File: src/rtl/serial_word_buffer_if.sv
// Bus bundle for serial_word_buffer: the external synchronous RAM port
// plus the flow-controlled playback (valid/ready) port.
//   master : the buffer (drives RAM address/write side and tx_data/tx_valid)
//   slave  : the RAM + downstream transmitter side
// Signals:
//   ram_we, ram_addr, ram_wdata  buffer -> RAM write strobe / address / data
//   ram_rdata                    RAM -> buffer, valid one cycle after ram_addr
//   tx_data, tx_valid            buffer -> transmitter playback word
//   tx_ready                     transmitter -> buffer accept
interface serial_word_buffer_if #(
  parameter int unsigned DATA_W = 8,
  parameter int unsigned ADDR_W = 8
);
  logic              ram_we;
  logic [ADDR_W-1:0] ram_addr;
  logic [DATA_W-1:0] ram_wdata;
  logic [DATA_W-1:0] ram_rdata;
  logic [DATA_W-1:0] tx_data;
  logic              tx_valid;
  logic              tx_ready;

  modport master (
    output ram_we, ram_addr, ram_wdata, tx_data, tx_valid,
    input  ram_rdata, tx_ready
  );

  modport slave (
    input  ram_we, ram_addr, ram_wdata, tx_data, tx_valid,
    output ram_rdata, tx_ready
  );
endinterface

File: src/rtl/serial_word_buffer.sv
// Serial capture / RAM playback engine. Receives async serial frames
// (start, DATA_W bits LSB first, [even parity], stop), writes each word to
// an external synchronous RAM at an incrementing address, and on a send
// request reads the words back in order onto a valid/ready port.
// Optional feature macro: SERIAL_PARITY_EN (adds an even-parity bit per frame).
// Ports:
//   clk         system clock, rising edge
//   reset       asynchronous, active-low
//   serial_in   async serial line, idle high
//   send        playback request, latched while receiving
//   bus         serial_word_buffer_if.master (RAM port + tx handshake)
//   word_count  words stored, 0..2**ADDR_W
//   busy        high whenever not in RX_IDLE
//   overflow    sticky: frame arrived while full
//   frame_err   sticky: bad stop (or parity) bit
//   send_done   one-cycle pulse at end of playback
module serial_word_buffer #(
  parameter int unsigned DATA_W       = 8,
  parameter int unsigned ADDR_W       = 8,
  parameter int unsigned CLKS_PER_BIT = 16
) (
  input  logic                clk,
  input  logic                reset,
  input  logic                serial_in,
  input  logic                send,
  serial_word_buffer_if.master bus,
  output logic [ADDR_W:0]     word_count,
  output logic                busy,
  output logic                overflow,
  output logic                frame_err,
  output logic                send_done
);

  localparam int unsigned TMR_W = (CLKS_PER_BIT > 2) ? $clog2(CLKS_PER_BIT) : 1;
  localparam int unsigned IDX_W = (DATA_W > 1) ? $clog2(DATA_W) : 1;
  localparam int unsigned CNT_W = ADDR_W + 1;

  localparam logic [TMR_W-1:0] HALF_LOAD = TMR_W'(CLKS_PER_BIT / 2 - 1);
  localparam logic [TMR_W-1:0] BIT_LOAD  = TMR_W'(CLKS_PER_BIT - 1);
  localparam logic [IDX_W-1:0] LAST_IDX  = IDX_W'(DATA_W - 1);

  typedef enum logic [3:0] {
    RX_IDLE,
    RX_START,
    RX_DATA,
`ifdef SERIAL_PARITY_EN
    RX_PARITY,
`endif
    RX_STOP,
    RX_WRITE,
    PB_ADDR,
    PB_WAIT,
    PB_SHOW
  } state_t;

  state_t             state_q, state_d;
  logic [1:0]         sync_q;
  logic [TMR_W-1:0]   timer_q, timer_d;
  logic [IDX_W-1:0]   idx_q, idx_d;
  logic [DATA_W-1:0]  shreg_q, shreg_d;
  logic [CNT_W-1:0]   rd_ptr_q, rd_ptr_d;
  logic               pending_q, pending_d;
  logic               discard_q, discard_d;

  logic               ram_we_d;
  logic [ADDR_W-1:0]  ram_addr_d;
  logic [DATA_W-1:0]  ram_wdata_d;
  logic [DATA_W-1:0]  tx_data_d;
  logic               tx_valid_d;
  logic [CNT_W-1:0]   word_count_d;
  logic               busy_d, overflow_d, frame_err_d, send_done_d;

  logic               line_s;
  logic               timer_done;
  logic [CNT_W-1:0]   rd_ptr_inc;
  logic               in_playback;

  assign line_s      = sync_q[1];
  assign timer_done  = (timer_q == '0);
  assign rd_ptr_inc  = rd_ptr_q + CNT_W'(1);
  assign in_playback = (state_q == PB_ADDR) || (state_q == PB_WAIT) || (state_q == PB_SHOW);

  // Synchroniser resets to the idle-high level so reset release is not seen as a start edge.
  always_ff @(posedge clk or negedge reset) begin
    if (!reset) sync_q <= 2'b11;
    else        sync_q <= {sync_q[0], serial_in};
  end

  // State and registered outputs.
  always_ff @(posedge clk or negedge reset) begin
    if (!reset) begin
      state_q       <= RX_IDLE;
      timer_q       <= '0;
      idx_q         <= '0;
      shreg_q       <= '0;
      rd_ptr_q      <= '0;
      pending_q     <= 1'b0;
      discard_q     <= 1'b0;
      bus.ram_we    <= 1'b0;
      bus.ram_addr  <= '0;
      bus.ram_wdata <= '0;
      bus.tx_data   <= '0;
      bus.tx_valid  <= 1'b0;
      word_count    <= '0;
      busy          <= 1'b0;
      overflow      <= 1'b0;
      frame_err     <= 1'b0;
      send_done     <= 1'b0;
    end else begin
      state_q       <= state_d;
      timer_q       <= timer_d;
      idx_q         <= idx_d;
      shreg_q       <= shreg_d;
      rd_ptr_q      <= rd_ptr_d;
      pending_q     <= pending_d;
      discard_q     <= discard_d;
      bus.ram_we    <= ram_we_d;
      bus.ram_addr  <= ram_addr_d;
      bus.ram_wdata <= ram_wdata_d;
      bus.tx_data   <= tx_data_d;
      bus.tx_valid  <= tx_valid_d;
      word_count    <= word_count_d;
      busy          <= busy_d;
      overflow      <= overflow_d;
      frame_err     <= frame_err_d;
      send_done     <= send_done_d;
    end
  end

  // Next-state and next-output logic; outputs are computed for the state being entered.
  always_comb begin
    state_d      = state_q;
    timer_d      = timer_q;
    idx_d        = idx_q;
    shreg_d      = shreg_q;
    rd_ptr_d     = rd_ptr_q;
    discard_d    = discard_q;
    pending_d    = in_playback ? pending_q : (pending_q | send);
    ram_we_d     = 1'b0;
    ram_addr_d   = bus.ram_addr;
    ram_wdata_d  = bus.ram_wdata;
    tx_data_d    = bus.tx_data;
    tx_valid_d   = bus.tx_valid;
    word_count_d = word_count;
    overflow_d   = overflow;
    frame_err_d  = frame_err;
    send_done_d  = 1'b0;

    unique case (state_q)
      RX_IDLE: begin
        // Pending playback wins over a start edge seen in the same cycle.
        if (pending_q) begin
          pending_d = 1'b0;
          rd_ptr_d  = '0;
          if (word_count == '0) begin
            send_done_d = 1'b1;
          end else begin
            state_d    = PB_ADDR;
            ram_addr_d = '0;
          end
        end else if (!line_s) begin
          state_d = RX_START;
          timer_d = HALF_LOAD;
        end
      end

      RX_START: begin
        if (!timer_done) begin
          timer_d = timer_q - TMR_W'(1);
        end else if (!line_s) begin
          state_d   = RX_DATA;
          timer_d   = BIT_LOAD;
          idx_d     = '0;
          discard_d = 1'b0;
        end else begin
          state_d = RX_IDLE;
        end
      end

      RX_DATA: begin
        if (!timer_done) begin
          timer_d = timer_q - TMR_W'(1);
        end else begin
          // LSB-first: new bit enters at the top and walks down.
          shreg_d = (shreg_q >> 1) | (DATA_W'(line_s) << (DATA_W - 1));
          timer_d = BIT_LOAD;
          if (idx_q == LAST_IDX) begin
`ifdef SERIAL_PARITY_EN
            state_d = RX_PARITY;
`else
            state_d = RX_STOP;
`endif
          end else begin
            idx_d = idx_q + IDX_W'(1);
          end
        end
      end

`ifdef SERIAL_PARITY_EN
      RX_PARITY: begin
        if (!timer_done) begin
          timer_d = timer_q - TMR_W'(1);
        end else begin
          timer_d = BIT_LOAD;
          state_d = RX_STOP;
          // Even parity: parity bit equals the XOR of the data bits.
          if (line_s != ^shreg_q) begin
            discard_d   = 1'b1;
            frame_err_d = 1'b1;
          end
        end
      end
`endif

      RX_STOP: begin
        if (!timer_done) begin
          timer_d = timer_q - TMR_W'(1);
        end else if (discard_q) begin
          // Bad frame: hold here until the line returns high.
          if (line_s) state_d = RX_IDLE;
        end else if (line_s) begin
          state_d = RX_WRITE;
          if (!word_count[ADDR_W]) begin
            ram_we_d     = 1'b1;
            ram_addr_d   = word_count[ADDR_W-1:0];
            ram_wdata_d  = shreg_q;
            word_count_d = word_count + CNT_W'(1);
          end else begin
            overflow_d = 1'b1;
          end
        end else begin
          frame_err_d = 1'b1;
          discard_d   = 1'b1;
        end
      end

      RX_WRITE: state_d = RX_IDLE;

      PB_ADDR: state_d = PB_WAIT;

      PB_WAIT: begin
        state_d    = PB_SHOW;
        tx_data_d  = bus.ram_rdata;
        tx_valid_d = 1'b1;
      end

      PB_SHOW: begin
        if (bus.tx_ready) begin
          tx_valid_d = 1'b0;
          rd_ptr_d   = rd_ptr_inc;
          if (rd_ptr_inc == word_count) begin
            word_count_d = '0;
            send_done_d  = 1'b1;
            state_d      = RX_IDLE;
          end else begin
            state_d    = PB_ADDR;
            ram_addr_d = rd_ptr_inc[ADDR_W-1:0];
          end
        end
      end

      default: state_d = RX_IDLE;
    endcase

    busy_d = (state_d != RX_IDLE);
  end

endmodule

File: src/flat_wrapper.sv
// flat-port wrapper written by rule: the top's interface ports become plain ports
module serial_word_buffer_flat 
#(
  parameter int unsigned DATA_W       = 8,
  parameter int unsigned ADDR_W       = 8,
  parameter int unsigned CLKS_PER_BIT = 16
)
  (clk, reset, serial_in, send, word_count, busy, overflow, frame_err, send_done, bus_ram_we, bus_ram_addr, bus_ram_wdata, bus_tx_data, bus_tx_valid, bus_ram_rdata, bus_tx_ready);
  serial_word_buffer_if #(.DATA_W(DATA_W), .ADDR_W(ADDR_W)) bus_i ();
  input  logic clk;
  input  logic reset;
  input  logic serial_in;
  input  logic send;
  output logic [ADDR_W:0] word_count;
  output logic busy;
  output logic overflow;
  output logic frame_err;
  output logic send_done;
  output wire logic [$bits(bus_i.ram_we)-1:0] bus_ram_we;
  output wire logic [$bits(bus_i.ram_addr)-1:0] bus_ram_addr;
  output wire logic [$bits(bus_i.ram_wdata)-1:0] bus_ram_wdata;
  output wire logic [$bits(bus_i.tx_data)-1:0] bus_tx_data;
  output wire logic [$bits(bus_i.tx_valid)-1:0] bus_tx_valid;
  input wire logic [$bits(bus_i.ram_rdata)-1:0] bus_ram_rdata;
  input wire logic [$bits(bus_i.tx_ready)-1:0] bus_tx_ready;
  assign bus_ram_we = bus_i.ram_we;
  assign bus_ram_addr = bus_i.ram_addr;
  assign bus_ram_wdata = bus_i.ram_wdata;
  assign bus_tx_data = bus_i.tx_data;
  assign bus_tx_valid = bus_i.tx_valid;
  assign bus_i.ram_rdata = bus_ram_rdata;
  assign bus_i.tx_ready = bus_tx_ready;
  serial_word_buffer #(.DATA_W(DATA_W), .ADDR_W(ADDR_W), .CLKS_PER_BIT(CLKS_PER_BIT)) u_core (.clk(clk), .reset(reset), .serial_in(serial_in), .send(send), .bus(bus_i), .word_count(word_count), .busy(busy), .overflow(overflow), .frame_err(frame_err), .send_done(send_done));
endmodule
File: config.mk
export PLATFORM = ihp-sg13g2
export DESIGN_NAME = serial_word_buffer_flat
export DESIGN_NICKNAME = d
export VERILOG_FILES = /design/src/rtl/serial_word_buffer_if.sv /design/src/rtl/serial_word_buffer.sv /design/src/flat_wrapper.sv
export SDC_FILE = /design/constraint.sdc
export NUM_CORES = 1
export LEC_CHECK = 0
export BUFFER_PORTS_ARGS = -buffer_cell sg13g2_buf_2
export CAP_MARGIN = 20
export CORE_MARGIN = 20
export CORE_UTILIZATION = 45
export CTS_CLUSTER_DIAMETER = 150
export CTS_CLUSTER_SIZE = 7
export DETAILED_ROUTE_END_ITERATION = 10
export MAX_ROUTING_LAYER = Metal4
export PLACE_DENSITY = 0.65
export SLEW_MARGIN = 25
export SYNTH_ARGS = -nofsm -noshare
export SYNTH_HDL_FRONTEND = slang
export SYNTH_SLANG_ARGS = --single-unit
File: constraint.sdc
create_clock -name clk -period 2.9 [get_ports clk]
set_clock_uncertainty 0.2 [all_clocks]
set_input_delay 0.435 -clock clk [delete_from_list [all_inputs] [get_ports clk]]
set_output_delay 0.435 -clock clk [all_outputs]
set_load 0.01 [all_outputs]
File: ihp-sg13g2_excerpts/config.mk
# Some lines of ihp-sg13g2/config.mk
# A value set with ?= is a default, which the design's own settings replace.
export DONT_USE_CELLS += \
sg13g2_lgcp_1 \
sg13g2_sighold \
sg13g2_slgcp_1 \
sg13g2_dfrbp_2
export IO_PLACER_V ?= Metal2
export IO_PLACER_H ?= Metal3
export CORE_MARGIN ?= 17.5
export PLACE_DENSITY ?= 0.65
export MIN_ROUTING_LAYER    ?= Metal2
export MAX_ROUTING_LAYER    ?= Metal5
File: ihp-sg13g2_excerpts/tech.lef
# Some lines of ihp-sg13g2/lef/sg13g2_tech.lef
LAYER Metal1
  TYPE ROUTING ;
  DIRECTION HORIZONTAL ;
  PITCH 0.42 ;
  WIDTH 0.16 ;
END Metal1
LAYER Metal2
  TYPE ROUTING ;
  DIRECTION VERTICAL ;
  PITCH 0.48 ;
  WIDTH 0.20 ;
END Metal2
LAYER Metal3
  TYPE ROUTING ;
  DIRECTION HORIZONTAL ;
  PITCH 0.42 ;
  WIDTH 0.20 ;
END Metal3
LAYER Metal4
  TYPE ROUTING ;
  DIRECTION VERTICAL ;
  PITCH 0.48 ;
  WIDTH 0.20 ;
END Metal4
LAYER Metal5
  TYPE ROUTING ;
  DIRECTION HORIZONTAL ;
  PITCH 0.42 ;
  WIDTH 0.20 ;
END Metal5
# Some lines of ihp-sg13g2/lef/sg13g2_stdcell.lef
SITE CoreSite
  CLASS CORE ;
  SIZE 0.48 BY 3.78 ;
END CoreSite
File: ihp-sg13g2_excerpts/setRC.tcl
# Some lines of ihp-sg13g2/setRC.tcl
# Resistance in kohm and capacitance in pF, per um of wire. Final timing uses extracted values instead.
set_layer_rc -layer Metal2 -resistance 2.53519E-03 -capacitance 1.69121E-04
set_layer_rc -layer Metal3 -resistance 1.54329E-03 -capacitance 1.82832E-04
set_layer_rc -layer Metal4 -resistance 6.31424E-04 -capacitance 1.66454E-04
set_layer_rc -layer Metal5 -resistance 6.84051E-04 -capacitance 8.57431E-05
set_wire_rc -signal -resistance 2.07259E-03 -capacitance 1.73072E-04
set_wire_rc -clock -resistance 2.48603E-03 -capacitance 1.44812E-04
File: ihp-sg13g2_excerpts/cells.lib
/* Parts of the Liberty data used for synthesis and timing (excerpt, values as in the source). It
   holds, for a selection of cell families, the type with the most total area after synthesis of the
   first run. It also covers part of the worst setup path after synthesis of the first run. Some of
   that path's arcs have their delay table, with only the index points near the path's slews and
   loads. Of an arc's conditions, only those that set its delay on the path are kept. Other cells,
   attributes and tables are omitted. */
/* ihp-sg13g2/lib/sg13g2_stdcell_typ_1p20V_25C.lib */
library (sg13g2_stdcell_typ_1p20V_25C) {
  delay_model : table_lookup;
  capacitive_load_unit (1,pf);
  leakage_power_unit : "1pW";
  time_unit : "1ns";
  voltage_unit : "1V";
  input_threshold_pct_fall : 50;
  input_threshold_pct_rise : 50;
  nom_temperature : 25;
  nom_voltage : 1.2;
  output_threshold_pct_fall : 50;
  output_threshold_pct_rise : 50;
  slew_lower_threshold_pct_fall : 20;
  slew_lower_threshold_pct_rise : 20;
  slew_upper_threshold_pct_fall : 80;
  slew_upper_threshold_pct_rise : 80;
  operating_conditions (sg13g2_stdcell_typ_1p20V_25C) {
    process : 1;
    temperature : 25;
    voltage : 1.2;
  }
  lu_table_template (TIMING_DELAY_7x7ds1) {
    variable_1 : input_net_transition;
    variable_2 : total_output_net_capacitance;
  }
  cell (sg13g2_a221oi_1) {
    area : 14.5152;
    cell_leakage_power : 157.856;
    pin (Y) {
      direction : "output";
      function : "!((A1*A2)+(B1*B2)+C1)";
      max_capacitance : 0.3;
      timing () {
        related_pin : "B2";
        timing_sense : negative_unate;
        timing_type : combinational;
        when : "(A1 * !A2 * B1 * !C1)";
        cell_rise (TIMING_DELAY_7x7ds1) {
          index_1 ("0.0186, 0.0966");
          index_2 ("0.001, 0.0234, 0.039");
          values ( \
            "0.107336, 0.3069, 0.444153", \
            "0.136267, 0.33759, 0.475176" \
          );
        }
      }
    }
    pin (A1) {
      direction : "input";
      capacitance : 0.00296655;
    }
    pin (A2) {
      direction : "input";
      capacitance : 0.00300247;
    }
    pin (B1) {
      direction : "input";
      capacitance : 0.00292453;
    }
    pin (B2) {
      direction : "input";
      capacitance : 0.00302059;
    }
    pin (C1) {
      direction : "input";
      capacitance : 0.0028559;
    }
  }
  cell (sg13g2_buf_16) {
    area : 45.36;
    pin (X) {
      direction : "output";
      function : "A";
      max_capacitance : 4.8;
      timing () {
        related_pin : "A";
        timing_sense : positive_unate;
        timing_type : combinational;
        cell_fall (TIMING_DELAY_7x7ds1) {
          index_1 ("0.0186, 0.0966");
          index_2 ("0.001, 0.3744, 0.624");
          values ( \
            "0.0631229, 0.12956, 0.165312", \
            "0.100157, 0.167888, 0.203552" \
          );
        }
      }
    }
    pin (A) {
      direction : "input";
      capacitance : 0.0170499;
    }
  }
  cell (sg13g2_dfrbpq_1) {
    area : 48.9888;
    cell_leakage_power : 510.516;
    pin (Q) {
      direction : "output";
      function : "IQ";
      max_capacitance : 0.3;
      timing () {
        related_pin : "CLK";
        timing_sense : non_unate;
        timing_type : rising_edge;
        cell_fall (TIMING_DELAY_7x7ds1) {
          index_1 ("0.0186, 0.0966, 0.174");
          index_2 ("0.001, 0.0234, 0.039, 0.0648");
          values ( \
            "0.154285, 0.209118, 0.243731, 0.300859", \
            "0.191894, 0.246853, 0.281603, 0.338701", \
            "0.217177, 0.272107, 0.306819, 0.363899" \
          );
        }
      }
    }
    pin (CLK) {
      direction : "input";
      capacitance : 0.00276968;
    }
    pin (D) {
      direction : "input";
      capacitance : 0.00141962;
    }
    pin (RESET_B) {
      direction : "input";
      capacitance : 0.00508666;
    }
    ff (IQ,IQN) {
      clear : "RESET_B'";
      clocked_on : "CLK";
      next_state : "D";
    }
  }
  cell (sg13g2_mux2_1) {
    area : 18.144;
    cell_leakage_power : 246.339;
    pin (X) {
      direction : "output";
      function : "(!S*A0)+(S*A1)";
      max_capacitance : 0.3;
    }
    pin (A0) {
      direction : "input";
      capacitance : 0.00278055;
    }
    pin (A1) {
      direction : "input";
      capacitance : 0.00288461;
    }
    pin (S) {
      direction : "input";
      capacitance : 0.00505031;
    }
  }
  cell (sg13g2_nand2_1) {
    area : 7.2576;
    cell_leakage_power : 81.2456;
    pin (Y) {
      direction : "output";
      function : "!(A*B)";
      max_capacitance : 0.3;
    }
    pin (A) {
      direction : "input";
      capacitance : 0.00288593;
    }
    pin (B) {
      direction : "input";
      capacitance : 0.00297812;
    }
  }
  cell (sg13g2_o21ai_1) {
    area : 9.072;
    cell_leakage_power : 126.64;
    pin (Y) {
      direction : "output";
      function : "!((A1+A2)*B1)";
      max_capacitance : 0.3;
      timing () {
        related_pin : "A1";
        timing_sense : negative_unate;
        timing_type : combinational;
        cell_fall (TIMING_DELAY_7x7ds1) {
          index_1 ("0.0186, 0.0966, 0.174");
          index_2 ("0.001, 0.0234");
          values ( \
            "0.0463427, 0.141384", \
            "0.0732122, 0.176555", \
            "0.089886, 0.206298" \
          );
        }
      }
    }
    pin (A1) {
      direction : "input";
      capacitance : 0.00337155;
    }
    pin (A2) {
      direction : "input";
      capacitance : 0.0033406;
    }
    pin (B1) {
      direction : "input";
      capacitance : 0.00320963;
    }
  }
  cell (sg13g2_or4_1) {
    area : 14.5152;
    pin (X) {
      direction : "output";
      function : "(A+B+C+D)";
      max_capacitance : 0.3;
      timing () {
        related_pin : "B";
        timing_sense : positive_unate;
        timing_type : combinational;
        cell_fall (TIMING_DELAY_7x7ds1) {
          index_1 ("0.0186, 0.0966, 0.174");
          index_2 ("0.001, 0.0234, 0.039");
          values ( \
            "0.181325, 0.268258, 0.309495", \
            "0.207851, 0.294941, 0.336359", \
            "0.227657, 0.315357, 0.35701" \
          );
        }
      }
    }
    pin (A) {
      direction : "input";
      capacitance : 0.00258785;
    }
    pin (B) {
      direction : "input";
      capacitance : 0.00249715;
    }
    pin (C) {
      direction : "input";
      capacitance : 0.00246439;
    }
    pin (D) {
      direction : "input";
      capacitance : 0.00238229;
    }
  }
}
## After elaboration in Yosys (flattened, before gate mapping)

Cells that the tools add are included.
Widths: inputs -> output; s select.

- Flip-flop bits (word level): 71
- Input port bits: 13
- Output and inout port bits: 39
- Word-level logic and storage cells: 144

- Add/subtract/negate cells: 4
- Equal/unequal tests: 25
- Muxes and demuxes: 66
- Bitwise gates (word level): 5
- Reductions and logical operators: 25

Operator list:

| kind | count |
|---|---|
| $mux 9 | 8 |
| $mux 4 | 17 |
| $mux 8 | 8 |
| $pmux 9 s2 | 2 |
| $pmux 4 s7 | 1 |
| $pmux 8 s3 | 1 |
| $ne 2x2->1 const B | 11 |
| $reduce_and 5->1 | 4 |
| $add 9x1->9 const B | 2 |
| $mux 1 | 18 |
| $pmux 4 s4 | 1 |
| $mux 3 | 5 |
| $eq 4x3->1 const B | 3 |
| $ne 2x1->1 const B | 5 |
| $reduce_bool 2->1 | 5 |
| $eq 9x9->1 | 1 |
| $logic_not 9->1 | 1 |
| $reduce_and 9->1 | 1 |
| $eq 4x2->1 const B | 2 |
| $logic_not 4->1 | 2 |
| $or 7x8->8 | 1 |
| $reduce_and 4->1 | 2 |
| $reduce_bool 4->1 | 2 |
| $reduce_and 7->1 | 1 |
| 15 further kinds | 21 |

## Depth between registers and ports, before layout

Gate-level depths: netlist of the first run.

- Depth in word-level cells: 6
- Mapped depth: 10
- Gate-level depth less buffers: 6

## Least setup slack after synthesis of the first run

Ideal clock, no wire load.

- Path type: reg-to-reg
- Start point: register u_core.word_count[8]
- End point: register u_core.word_count[7]
- Library setup time: 122 ps
- Data arrival time: 1,351 ps
- Data required time: 2,578 ps
- Slack: 1,227 ps
- Cell stages (with the launch flop): 10
- Buffers on the path: 3
- Clock period less this slack: 1,673 ps
- Cell sequence: dfrbpq_1 -> buf_16 -> xor2_1 -> or3_1 -> or4_1 -> a221oi_1 -> buf_4 -> and3_1 -> buf_8 -> o21ai_1

- Longest elaborated chain between the ends: 3
- Elaborated cells on any way between the ends: 4
- Those cells by class: eq/ne: 3; reduce/logical: 1

RTL lines:

| item | line | text |
|---|---|---|
| start: declaration | serial_word_buffer.sv:27 | `output logic [ADDR_W:0] word_count,` |
| start signal: assignment | serial_word_buffer.sv:122 | `word_count <= word_count_d;` |
| $eq 9x9->1 | serial_word_buffer.sv:251 | `if (rd_ptr_inc == word_count) begin` |
| $ne 2x2->1 (no source line) | n/a |  |
| $reduce_and 7->1 (no source line) * | n/a |  |

Mark *: on every way between the ends. The rest lies on a longest branch, timed or not.
A chain may end at the register's enable or synchronous reset.

## Worst setup path after layout of the first run

- Start point: register u_core.rd_ptr_q[1]
- End point: register u_core.bus.ram_addr[4] (netlist name)

- Longest elaborated chain between the ends: 4
- Elaborated cells on any way between the ends: 7
- Those cells by class: add/sub: 1; eq/ne: 2; mux: 3; reduce/logical: 1

RTL lines:

| item | line | text |
|---|---|---|
| start: declaration | serial_word_buffer.sv:61 | `logic [CNT_W-1:0] rd_ptr_q, rd_ptr_d;` |
| start signal: assignment | serial_word_buffer.sv:114 | `rd_ptr_q <= rd_ptr_d;` |
| $add 9x1->9 * | serial_word_buffer.sv:80 | `assign rd_ptr_inc = rd_ptr_q + CNT_W'(1);` |
| $eq 9x9->1 / $mux 8 (equally long branches) | serial_word_buffer.sv:251 |  |
| $ne 2x2->1 (no source line) / $mux 8 (equally long branches) | n/a |  |
| $reduce_and 9->1 (no source line) / $pmux 8 s3 (equally long branches) | n/a |  |

Mark *: on every way between the ends. The rest lies on a longest branch, timed or not. The select of a mux whose other input is x is not followed.

## The excerpt's cells in the synthesized netlist of the first run

Instances and area:

| cell type | count | area of all instances (µm²) |
|---|---|---|
| dfrbpq_1 | 70 | 3,429.2 |
| mux2_1 | 25 | 453.6 |
| o21ai_1 | 31 | 281.2 |
| nand2_1 | 35 | 254.0 |
| a221oi_1 | 16 | 232.2 |
| or4_1 | 4 | 58.1 |
| buf_16 | 1 | 45.4 |
| types not in the excerpt (28) | 238 | 2,452.6 |
| total | 420 | 7,206.3 |

## Cell delays on the worst setup path before layout of the first run

Ideal clock, no wire load.

- Path type: reg-to-reg
- Clock arrival at the launching flip-flop: 0.0000 ns

Arc by arc:

| cell type | timing arc | edge in and out | input transition (ns) | load capacitance (pF) | cell delay (ns) | arrival at the output (ns) |
|---|---|---|---|---|---|---|
| dfrbpq_1 | CLK->Q | rise->fall | 0.0000 | 0.0268 | 0.2076 | 0.2076 |
| buf_16 | A->X | fall->fall | 0.0887 | 0.0261 | 0.1010 | 0.3085 |
| xor2_1 | B->X | fall->fall | 0.0233 | 0.0136 | 0.1170 | 0.4255 |
| or3_1 | A->X | fall->fall | 0.0999 | 0.0025 | 0.1657 | 0.5912 |
| or4_1 | B->X | fall->fall | 0.0329 | 0.0030 | 0.1938 | 0.7850 |
| a221oi_1 | B2->Y | fall->rise | 0.0420 | 0.0039 | 0.1416 | 0.9266 |
| buf_4 | A->X | rise->rise | 0.1186 | 0.0333 | 0.1480 | 1.0746 |
| and3_1 | B->X | rise->rise | 0.0533 | 0.0087 | 0.1388 | 1.2134 |
| buf_8 | A->X | rise->rise | 0.0557 | 0.0307 | 0.0856 | 1.2990 |
| o21ai_1 | A1->Y | rise->fall | 0.0303 | 0.0014 | 0.0522 | 1.3512 |

- Data arrival time: 1.3512 ns
- Data required time: 2.5782 ns
- Slack: 1.2270 ns

==> results of run 1 <==
==> registers in the layout (all words and copies together) (netlist names), 2 cells and up <==
name / flops
u_core.timer_q: 4
u_core.state_q: 3
u_core.rd_ptr_q: 9
u_core.word_count: 9
u_core.bus.ram_wdata: 8
u_core.shreg_q: 8
u_core.bus.tx_data: 8
u_core.sync_q: 2
u_core.idx_q: 3
u_core.bus.ram_addr: 8
==> layer usage <==
layer	vias up	global-route usage	share of wire
Metal1	1685	-	-
Metal2	1500	0.169	0.54
Metal3	87	0.105	0.43
Metal4	0	0.00275	0.036
Metal5	-	-	0
==> how the worst max path moves through the flow <==
stage                              start                     end  slack [ns]
finish                u_core.rd_ptr_q[1]  u_core.bus.ram_addr[4]        0.75
global route          u_core.rd_ptr_q[1]  u_core.bus.ram_addr[4]        0.55
CTS                   u_core.rd_ptr_q[1]  u_core.bus.ram_addr[7]        0.77
detailed placement    u_core.rd_ptr_q[1]  u_core.bus.ram_addr[5]        0.77
global placement       u_core.state_q[2]  u_core.bus.ram_addr[6]        0.85
floorplan           u_core.word_count[8]    u_core.word_count[7]        1.23
==> synthesized netlist by cell type, drive strengths merged <==
cell type,instances,share of area
nand3b,7,0.012
nand3,9,0.011
nor2,31,0.032
dfrbpq,70,0.48
nor4,13,0.020
buf,39,0.077
or4,4,0.0081
nand2b,8,0.010
nand4,6,0.0091
and2,6,0.0076
o21ai,31,0.039
mux2,26,0.066
and4,6,0.012
a21o,8,0.014
nand2,36,0.037
and3,5,0.0088
or2,2,0.0025
a221oi,16,0.032
inv,24,0.018
xor2,6,0.012
or3,1,0.0018
nor3,13,0.017
a22oi,12,0.018
nor2b,10,0.013
a21oi,22,0.028
xnor2,9,0.018
==> critical path: cells and delay by family (launching register included) <==
kind,cells,cell delay (ns)
buffers and inverters,2,0.42
AOI/OAI and AO/OA,3,0.56
and+or+nand+nor,3,0.57
DFF,1,0.27
==> layout make-up <==
cell class	instances	area, sq um
Sequential cell	70	3430
Clock inverter	10	54.4
Clock buffer	17	392
Fill cell	850	7400
Timing Repair Buffer	91	773
Inverter	24	132
Multi-Input combinational cell	287	3090
==> through the flow <==
| stage | hold slack, ns | cells |
|---|---|---|
| floorplan | -0.0164 | 420 |
| global placement | -0.0148 | 470 |
| detailed placement | -0.0158 | 470 |
| CTS | 0.0725 | 499 |
| global route | 0.0478 | 499 |
| finish | 0.0857 | 499 |
==> kinds of logic (layout without fill, tap and decap cells) <==
family                 Yosys count  count (layout)  synth area share
AND/OR/NAND/NOR                157             157             0.202
XOR/XNOR                        15              15            0.0302
multiplexers                    26              26            0.0657
AO/OA/AOI/OAI                   89              89             0.131
flip-flops                      70              70             0.476
buffers and inverters           63             142            0.0949
==> cell usage in the layout (no fill, tap or decap), drive strengths merged, types with 6 or more instances in the layout <==
cell      n
nand3     9
nand3b    7
and2      6
buf     106
and4      6
nand2    36
dfrbpq   70
nor4     13
nand2b    8
a21o      8
xor2      6
nor3     13
o21ai    31
mux2     26
a21oi    22
nor2     31
inv      34
a22oi    12
a221oi   16
nand4     6
nor2b    10
xnor2     9
==> power by group <==
| group | total, mW | switching, mW | internal (mW) |
|---|---|---|---|
| clock network | 0.707 | 0.281 | 0.426 |
| registers | 1.75 | 0.124 | 1.63 |
| logic | 0.958 | 0.550 | 0.408 |
| total | 3.42 | 0.956 | 2.46 |
==> repair_timing <==
item | in CTS | in global routing
setup buffers | 0 | 0
hold buffers | 2 | 0
hold endpoints to repair | 2 | 0
==> run metrics, run 1 <==
sequential element share of the synthesized area=0.476; post-layout util=0.516; Power Dens Cells=~430 nW/um^2; largest net degree at the start of global routing=17; Area Overhead vs Synth=9.26%; status=finished with violations; Synthesized Nets=approximately 430; failing checks=fanout limit; Worst Tran Pin Value=0.455 ns; CTS max path bufs=2; Synth cell types=35; Cell Area, Synth=7210 sq um; DRT Pass-1 Iters=4; reg-to-reg endpoint=u_core.bus.ram_addr[4]; post-detailed-routing wire length=13.5 mm; max-fanout violation count=1; instance area at placement=7400 sq um; vias=3272; crit end category=register; WL Metal3=5.78 mm; NumNets Final=504; CTS buffer count=17; placer congestion estimate=0.630; WL/cell=roughly 27 microns; 1st-iter DRT viols=238; Max-Cap Viols=0; fmax=~470 MHz; Mean Syn Cell Area=17.2 sq um; Worst setup SP type=register; final setup vio count=0; vias in the first global route=3311; Clock Root Buffer=buf_4; core area=15300 sq um; hold path start=u_core.overflow; hold path cells=1; CTS clk-pin slew, worst paths=0.03 ns; Die Wd=167 microns; Reg2Reg Depth=8; reg2reg start=u_core.rd_ptr_q[1]; port buffer count=51; cts repair resizes=0; I/O pin cnt=52; gr ovfl total=0; worst-path fanout max=8; worst-skew pair later-pin latency=0.34 ns; Vias/cell=between 6 and 7; Tap Count=0; dpl ws=between 0.7 and 0.8 ns; Global Route Usage Sum=0.0936; WL Metal2=7.28 mm; Residual DRC=0; worst hold-check path type=reg2reg; Worst Path Required=2.89 ns; Final period util=0.740; design area=just under 8000 sq um; Die ar.=27700 sq um; clock tree sinks=70; CP max stage delay=around 0.31 ns; Final Hold Fails=0; CP max stage cell=a221oi_1; Slew HR=0.818; Hold Path Sink=u_core.overflow; # rows=32; Ys Warns=1; Mapped Cells=420; Leak Pwr=a little over 500 nW; post-route ant nets=0; # diodes=0; initial antenna violation count=0; maximum VDD drop=roughly 0.0048 V; PnR worst setup slack=0.754 ns; routed wl Metal4=a little under 500 microns; Seq cells post-synth=70; proportion of layout cells with a drive suffix above 1=0.150; setup_tns=0 ns; CTS tree=built; Arr. time, crit path=2.14 ns; Starting Density=0.472; chip height=167 microns; CTS H-tree lvls=4; WS Path Type=reg2reg; RSZ-0062 raised after global routing=false; Final min period=2.15 ns; internal reg-to-reg setup slack=0.75 ns; Total Power=3.42 mW; crit-path cells=nand3_1, nor3_1, a22oi_1, a221oi_1, buf_1, buf_1, nand2_2, a221oi_1; Max Transition Viols Final=0; DP HPWL=10.3 mm; global-route wire length before repair=21.6 mm
Power figures use the tool's default switching activity.
==> inputs of run 2 (changes only) <==
==> constraint.sdc (replaced) <==
create_clock -name clk -period 2.1 [get_ports clk]
set_clock_uncertainty 0.2 [all_clocks]
set_input_delay 0.315 -clock clk [delete_from_list [all_inputs] [get_ports clk]]
set_output_delay 0.315 -clock clk [all_outputs]
set_load 0.01 [all_outputs]
==> run metrics, run 2 (synthesized netlist as in run 1, its figures left out) <==
worst-path fanout max=8; fmax=505 MHz; Final min period=1.98 ns; Final Hold Fails=0; Area Overhead vs Synth=12.3%; RSZ-0062 raised after global routing=false; Slew HR=0.837; CTS buffer count=17; max-fanout violation count=1; Vias/cell=6.50; worst hold-check path type=in2reg; Tap Count=0; Die Wd=about 170 microns; worst-skew pair later-pin latency=0.34 ns; Max-Cap Viols=0; filler instances=872; setup bufs post-CTS=0; WS Path Type=reg2reg; WL Metal2=7.41 mm; DRT Pass-1 Iters=4; Arr. time, crit path=1.98 ns; Die ar.=27700 sq um; dpl ws=around 0.13 ns; CTS clk-pin slew, worst paths=0.04 ns; post-detailed-routing wire length=13.9 mm; Starting Density=0.472; final setup vio count=0; # diodes=0; largest net degree at the start of global routing=17; port buffer count=51; failing checks=fanout limit; I/O pin cnt=52; NumNets Final=around 520; PnR worst setup slack=0.119 ns; CTS H-tree lvls=4; commonest non-fill, non-tap cell in the layout=dfrbpq_1; vias=3362; post-route ant nets=0; Global Route Usage Sum=0.0959; # rows=32; Leak Pwr=around 500 nW; Clock Root Buffer=buf_4; crit end category=register; initial antenna violation count=0; chip height=167 microns; Final period util=0.943; Largest regs=u_core.rd_ptr_q (9), u_core.word_count (9); proportion of layout cells with a drive suffix above 1=0.145; Worst setup SP type=register; Residual DRC=0; Worst Tran Pin Value=between 0.4 and 0.5 ns; maximum VDD drop=0.00615 V; Worst Path Required=2.10 ns; CTS tree=built; DP HPWL=approximately 10 mm; gr ovfl total=0; routed wl Metal4=393 microns; global-route wire length before repair=22.1 mm; clock tree sinks=70; Power Dens Cells=roughly 590 nW/um^2; placer congestion estimate=0.647; vias in the first global route=3417; fin cells=between 500 and 600; CTS max path bufs=2; WL Metal3=6.06 mm; post-layout util=0.530; setup_tns=0 ns; most frequent cells in the layout=dfrbpq_1, buf_2, buf_1; Max Transition Viols Final=0; status=finished with violations; 1st-iter DRT viols=164; WL/cell=26.8 microns; uppermost layer routed=Metal4; Inst Count DP=478; core area=15300 sq um; design area=between 8000 and 9000 sq um; instance area at placement=7450 sq um
run 2: cell count changes in the layout (fill, tap and decap cells not counted), sizes merged:
cell and change:
dlygate4sd3 +10, buf +8
run 2: path summary, 6_finish.rpt:
kind	end	slack (ns)	depth (start not counted)	start
setup / recovery	u_core.bus.ram_addr[5]	0.12	8	u_core.rd_ptr_q[1]
hold / removal	u_core.bus.tx_valid	0.06	3	bus_tx_ready
setup reg to reg	u_core.bus.ram_addr[5]	0.12	8	u_core.rd_ptr_q[1]
hold reg to reg	u_core.overflow	0.08	1	u_core.overflow
max in group asynchronous	u_core.rd_ptr_q[6]	0.80	4	reset
min in group asynchronous	u_core.idx_q[0]	0.36	2	reset
run 2: power by group:
part / internal, mW / switching [mW] / total [mW]
Sequential: 2.24 / 0.176 / 2.42
Combinational: 0.579 / 0.772 / 1.35
Clock: 0.588 / 0.385 / 0.974
run 2: layout make-up:
cell class | instances | area (sq um) | share of cell area
Sequential cell | 70 | 3430 | 0.424
Multi-Input combinational cell | 287 | 3090 | 0.382
Timing Repair Buffer | 109 | 994 | 0.123
Clock buffer | 17 | 392 | 0.0484
Inverter | 24 | 132 | 0.0164
Clock inverter | 10 | 54.4 | 0.00672
run 2: worst max-delay path: stages (launching register included):
cell and delay, ns:
dfrbpq_1 0.27, nand3_1 0.26, nor3_1 0.20, a22oi_1 0.10, a221oi_1 0.24, buf_2 0.18
buf_1 0.17, and4_1 0.19, a221oi_1 0.04
run 2: layer usage:
| layer | GRT usage | vias to the layer above |
|---|---|---|
| Metal1 | - | 1720 |
| Metal2 | 0.176 | 1564 |
| Metal3 | 0.108 | 78 |
| Metal4 | 0.000647 | 0 |
| Metal5 | - | - |
run 2: repair_timing:
| action | 4_1_cts | 5_1_grt |
|---|---|---|
| setup endpoints to repair | 0 | 5 |
| resized for setup | 0 | 1 |
| hold buffers | 12 | 0 |
| hold endpoints to repair | 14 | 0 |
run 2: through the flow:
step	power, mW	hold WS [ns]
3_5_place_dp	3.77	-0.0130
4_1_cts	4.77	0.0457
5_1_grt	5.00	0.0290
3_3_place_gp	3.75	-0.0123
6_report	4.75	0.0620
2_1_floorplan	3.42	-0.0164
==> inputs of run 3 (changes only) <==
--- a/config.mk
+++ b/config.mk
@@ -14,6 +14,7 @@
 export DETAILED_ROUTE_END_ITERATION = 10
 export MAX_ROUTING_LAYER = Metal4
 export PLACE_DENSITY = 0.65
+export SETUP_SLACK_MARGIN = 0.5
 export SLEW_MARGIN = 25
 export SYNTH_ARGS = -nofsm -noshare
 export SYNTH_HDL_FRONTEND = slang
==> run metrics, run 3 (synthesized netlist as in run 1, its figures left out) <==
status=finished with violations; failing checks=fanout limit; Die Wd=167 microns; Final Hold Fails=0; design area=between 8000 and 9000 sq um; Max-Cap Viols=0; crit end category=register; Vias/cell=6.32; largest net degree at the start of global routing=17; Power Dens Cells=569 nW/um^2; Worst setup SP type=register; clock tree sinks=70; Max Transition Viols Final=0; core area=approximately 15000 sq um; reg-to-reg endpoint=u_core.word_count[7]; Tap Count=0; crit path from=u_core.word_count[7]; post-layout util=0.557; reg2reg start=u_core.word_count[7]; Residual DRC=0; Largest regs=u_core.rd_ptr_q (9), u_core.word_count (9); chip height=167 microns; vias=3452; RSZ-0062 raised after global routing=true; Die ar.=around 28000 sq um; Area Overhead vs Synth=18.0%; Starting Density=0.472; Global Route Usage Sum=0.0988; crit-path most repeated cell=buf_1; # diodes=0; CP max stage delay=0.20 ns; filler instances=846; CTS max path bufs=2; CP max stage cell=a221oi_1; Worst Tran Pin Value=about 0.33 ns; 1st-iter DRT viols=approximately 250; final setup vio count=0; Leak Pwr=475 nW; NumNets Final=~550; post-route ant nets=0; Inst Count DP=481; WS Path Type=reg2reg; CTS tree=built; placer congestion estimate=0.622; DRT Pass-1 Iters=4; Arr. time, crit path=between 1.5 and 2 ns; gr ovfl total=0; proportion of layout cells with a drive suffix above 1=0.222; register area=approximately 3400 sq um; worst hold-check path type=in2reg; most frequent cells in the layout=buf_2, dfrbpq_1, buf_1; Final min period=1.73 ns; Worst Path Required=2.11 ns; Clock Root Buffer=buf_4; multi-input gate area in the final layout=3160 sq um; commonest non-fill, non-tap cell in the layout=buf_2; CTS buffer count=17; Reg2Reg Depth=11; max-fanout violation count=1; WL/cell=26.6 microns; initial antenna violation count=0; DP HPWL=10.5 mm; fmax=just under 600 MHz; vias in the first global route=3471; # rows=32; maximum VDD drop=0.0128 V; port buffer count=around 50; post-detailed-routing wire length=14.5 mm; CTS clk-pin slew, worst paths=0.03 ns; I/O pin cnt=52; worst-skew pair later-pin latency=roughly 0.33 ns; crit-path cells=xor2_1, buf_1, nor4_2, a22oi_1, a221oi_1, buf_1, buf_1, buf_1, and3_1, buf_8, o21ai_1; instance area at placement=7480 sq um; fin cells=~550; critical path depth=11; global-route wire length before repair=22.7 mm; internal reg-to-reg setup slack=0.37 ns; Final period util=0.826; setup_tns=0 ns; Slew HR=0.868; worst-path fanout max=8; CP Buf/Inv Count=5; CTS H-tree lvls=4; crit path to=u_core.word_count[7]; CP delay by family, top=buffers and inverters
[run 3: worst min-delay path, cell delays in order]
cell and delay (ns):
buf_2 0.08, nand3_1 0.05, a21o_1 0.10
[run 3: final cells by class]
| cell class | instances | area share |
|---|---|---|
| flip-flops and latches | 70 | 0.406 |
| multi-input cells | 287 | 0.372 |
| repair buffers | 138 | 0.154 |
| clock buffers | 17 | 0.0461 |
| inverters | 24 | 0.0156 |
| clock inverters | 10 | 0.00640 |
[run 3: stage by stage]
| stage | setup WS [ns] | hold slack, ns | power (mW) |
|---|---|---|---|
| finish | 0.366 | 0.0675 | 4.83 |
| global route | 0.263 | 0.0536 | 5.09 |
| CTS | 0.392 | 0.0600 | 4.82 |
| detailed placement | 0.159 | -0.0121 | 3.77 |
| global placement | 0.234 | -0.0149 | 3.75 |
| floorplan | 0.492 | -0.0164 | 3.42 |
[run 3: worst min-delay path by stage]
stage	from	endpoint	slack [ns]	depth (start not counted)
after floorplan	u_core.sync_q[0]	u_core.sync_q[1]	-0.02	0
after global placement	u_core.sync_q[0]	u_core.sync_q[1]	-0.01	0
after detailed placement	u_core.sync_q[0]	u_core.sync_q[1]	-0.01	0
after CTS	bus_tx_ready	u_core.bus.tx_valid	0.06	3
after global routing	bus_tx_ready	u_core.bus.tx_valid	0.05	3
final	bus_tx_ready	u_core.bus.tx_valid	0.07	3
[run 3: power by group]
group | internal, mW | total, mW | switching [mW]
Sequential | 2.25 | 2.41 | 0.162
Combinational | 0.634 | 1.45 | 0.817
Clock | 0.588 | 0.968 | 0.380
[run 3: repair_timing]
action | CTS | global route
hold buffers | 11 | 0
gates resized for setup | 30 | 13
setup endpoints to repair | 36 | 44
endpoints found under the hold margin | 11 | 0
pin swaps | 18 | 9
cloned | 0 | 0
setup buffers | 22 | 5
[run 3: per-layer routing]
metal | vias up | routed length (microns) | global-route usage
Metal5 | - | 0 | -
Metal4 | 0 | 553 | 0.000647
Metal3 | 97 | 6100 | 0.105
Metal2 | 1577 | 7870 | 0.189
Metal1 | 1778 | - | -
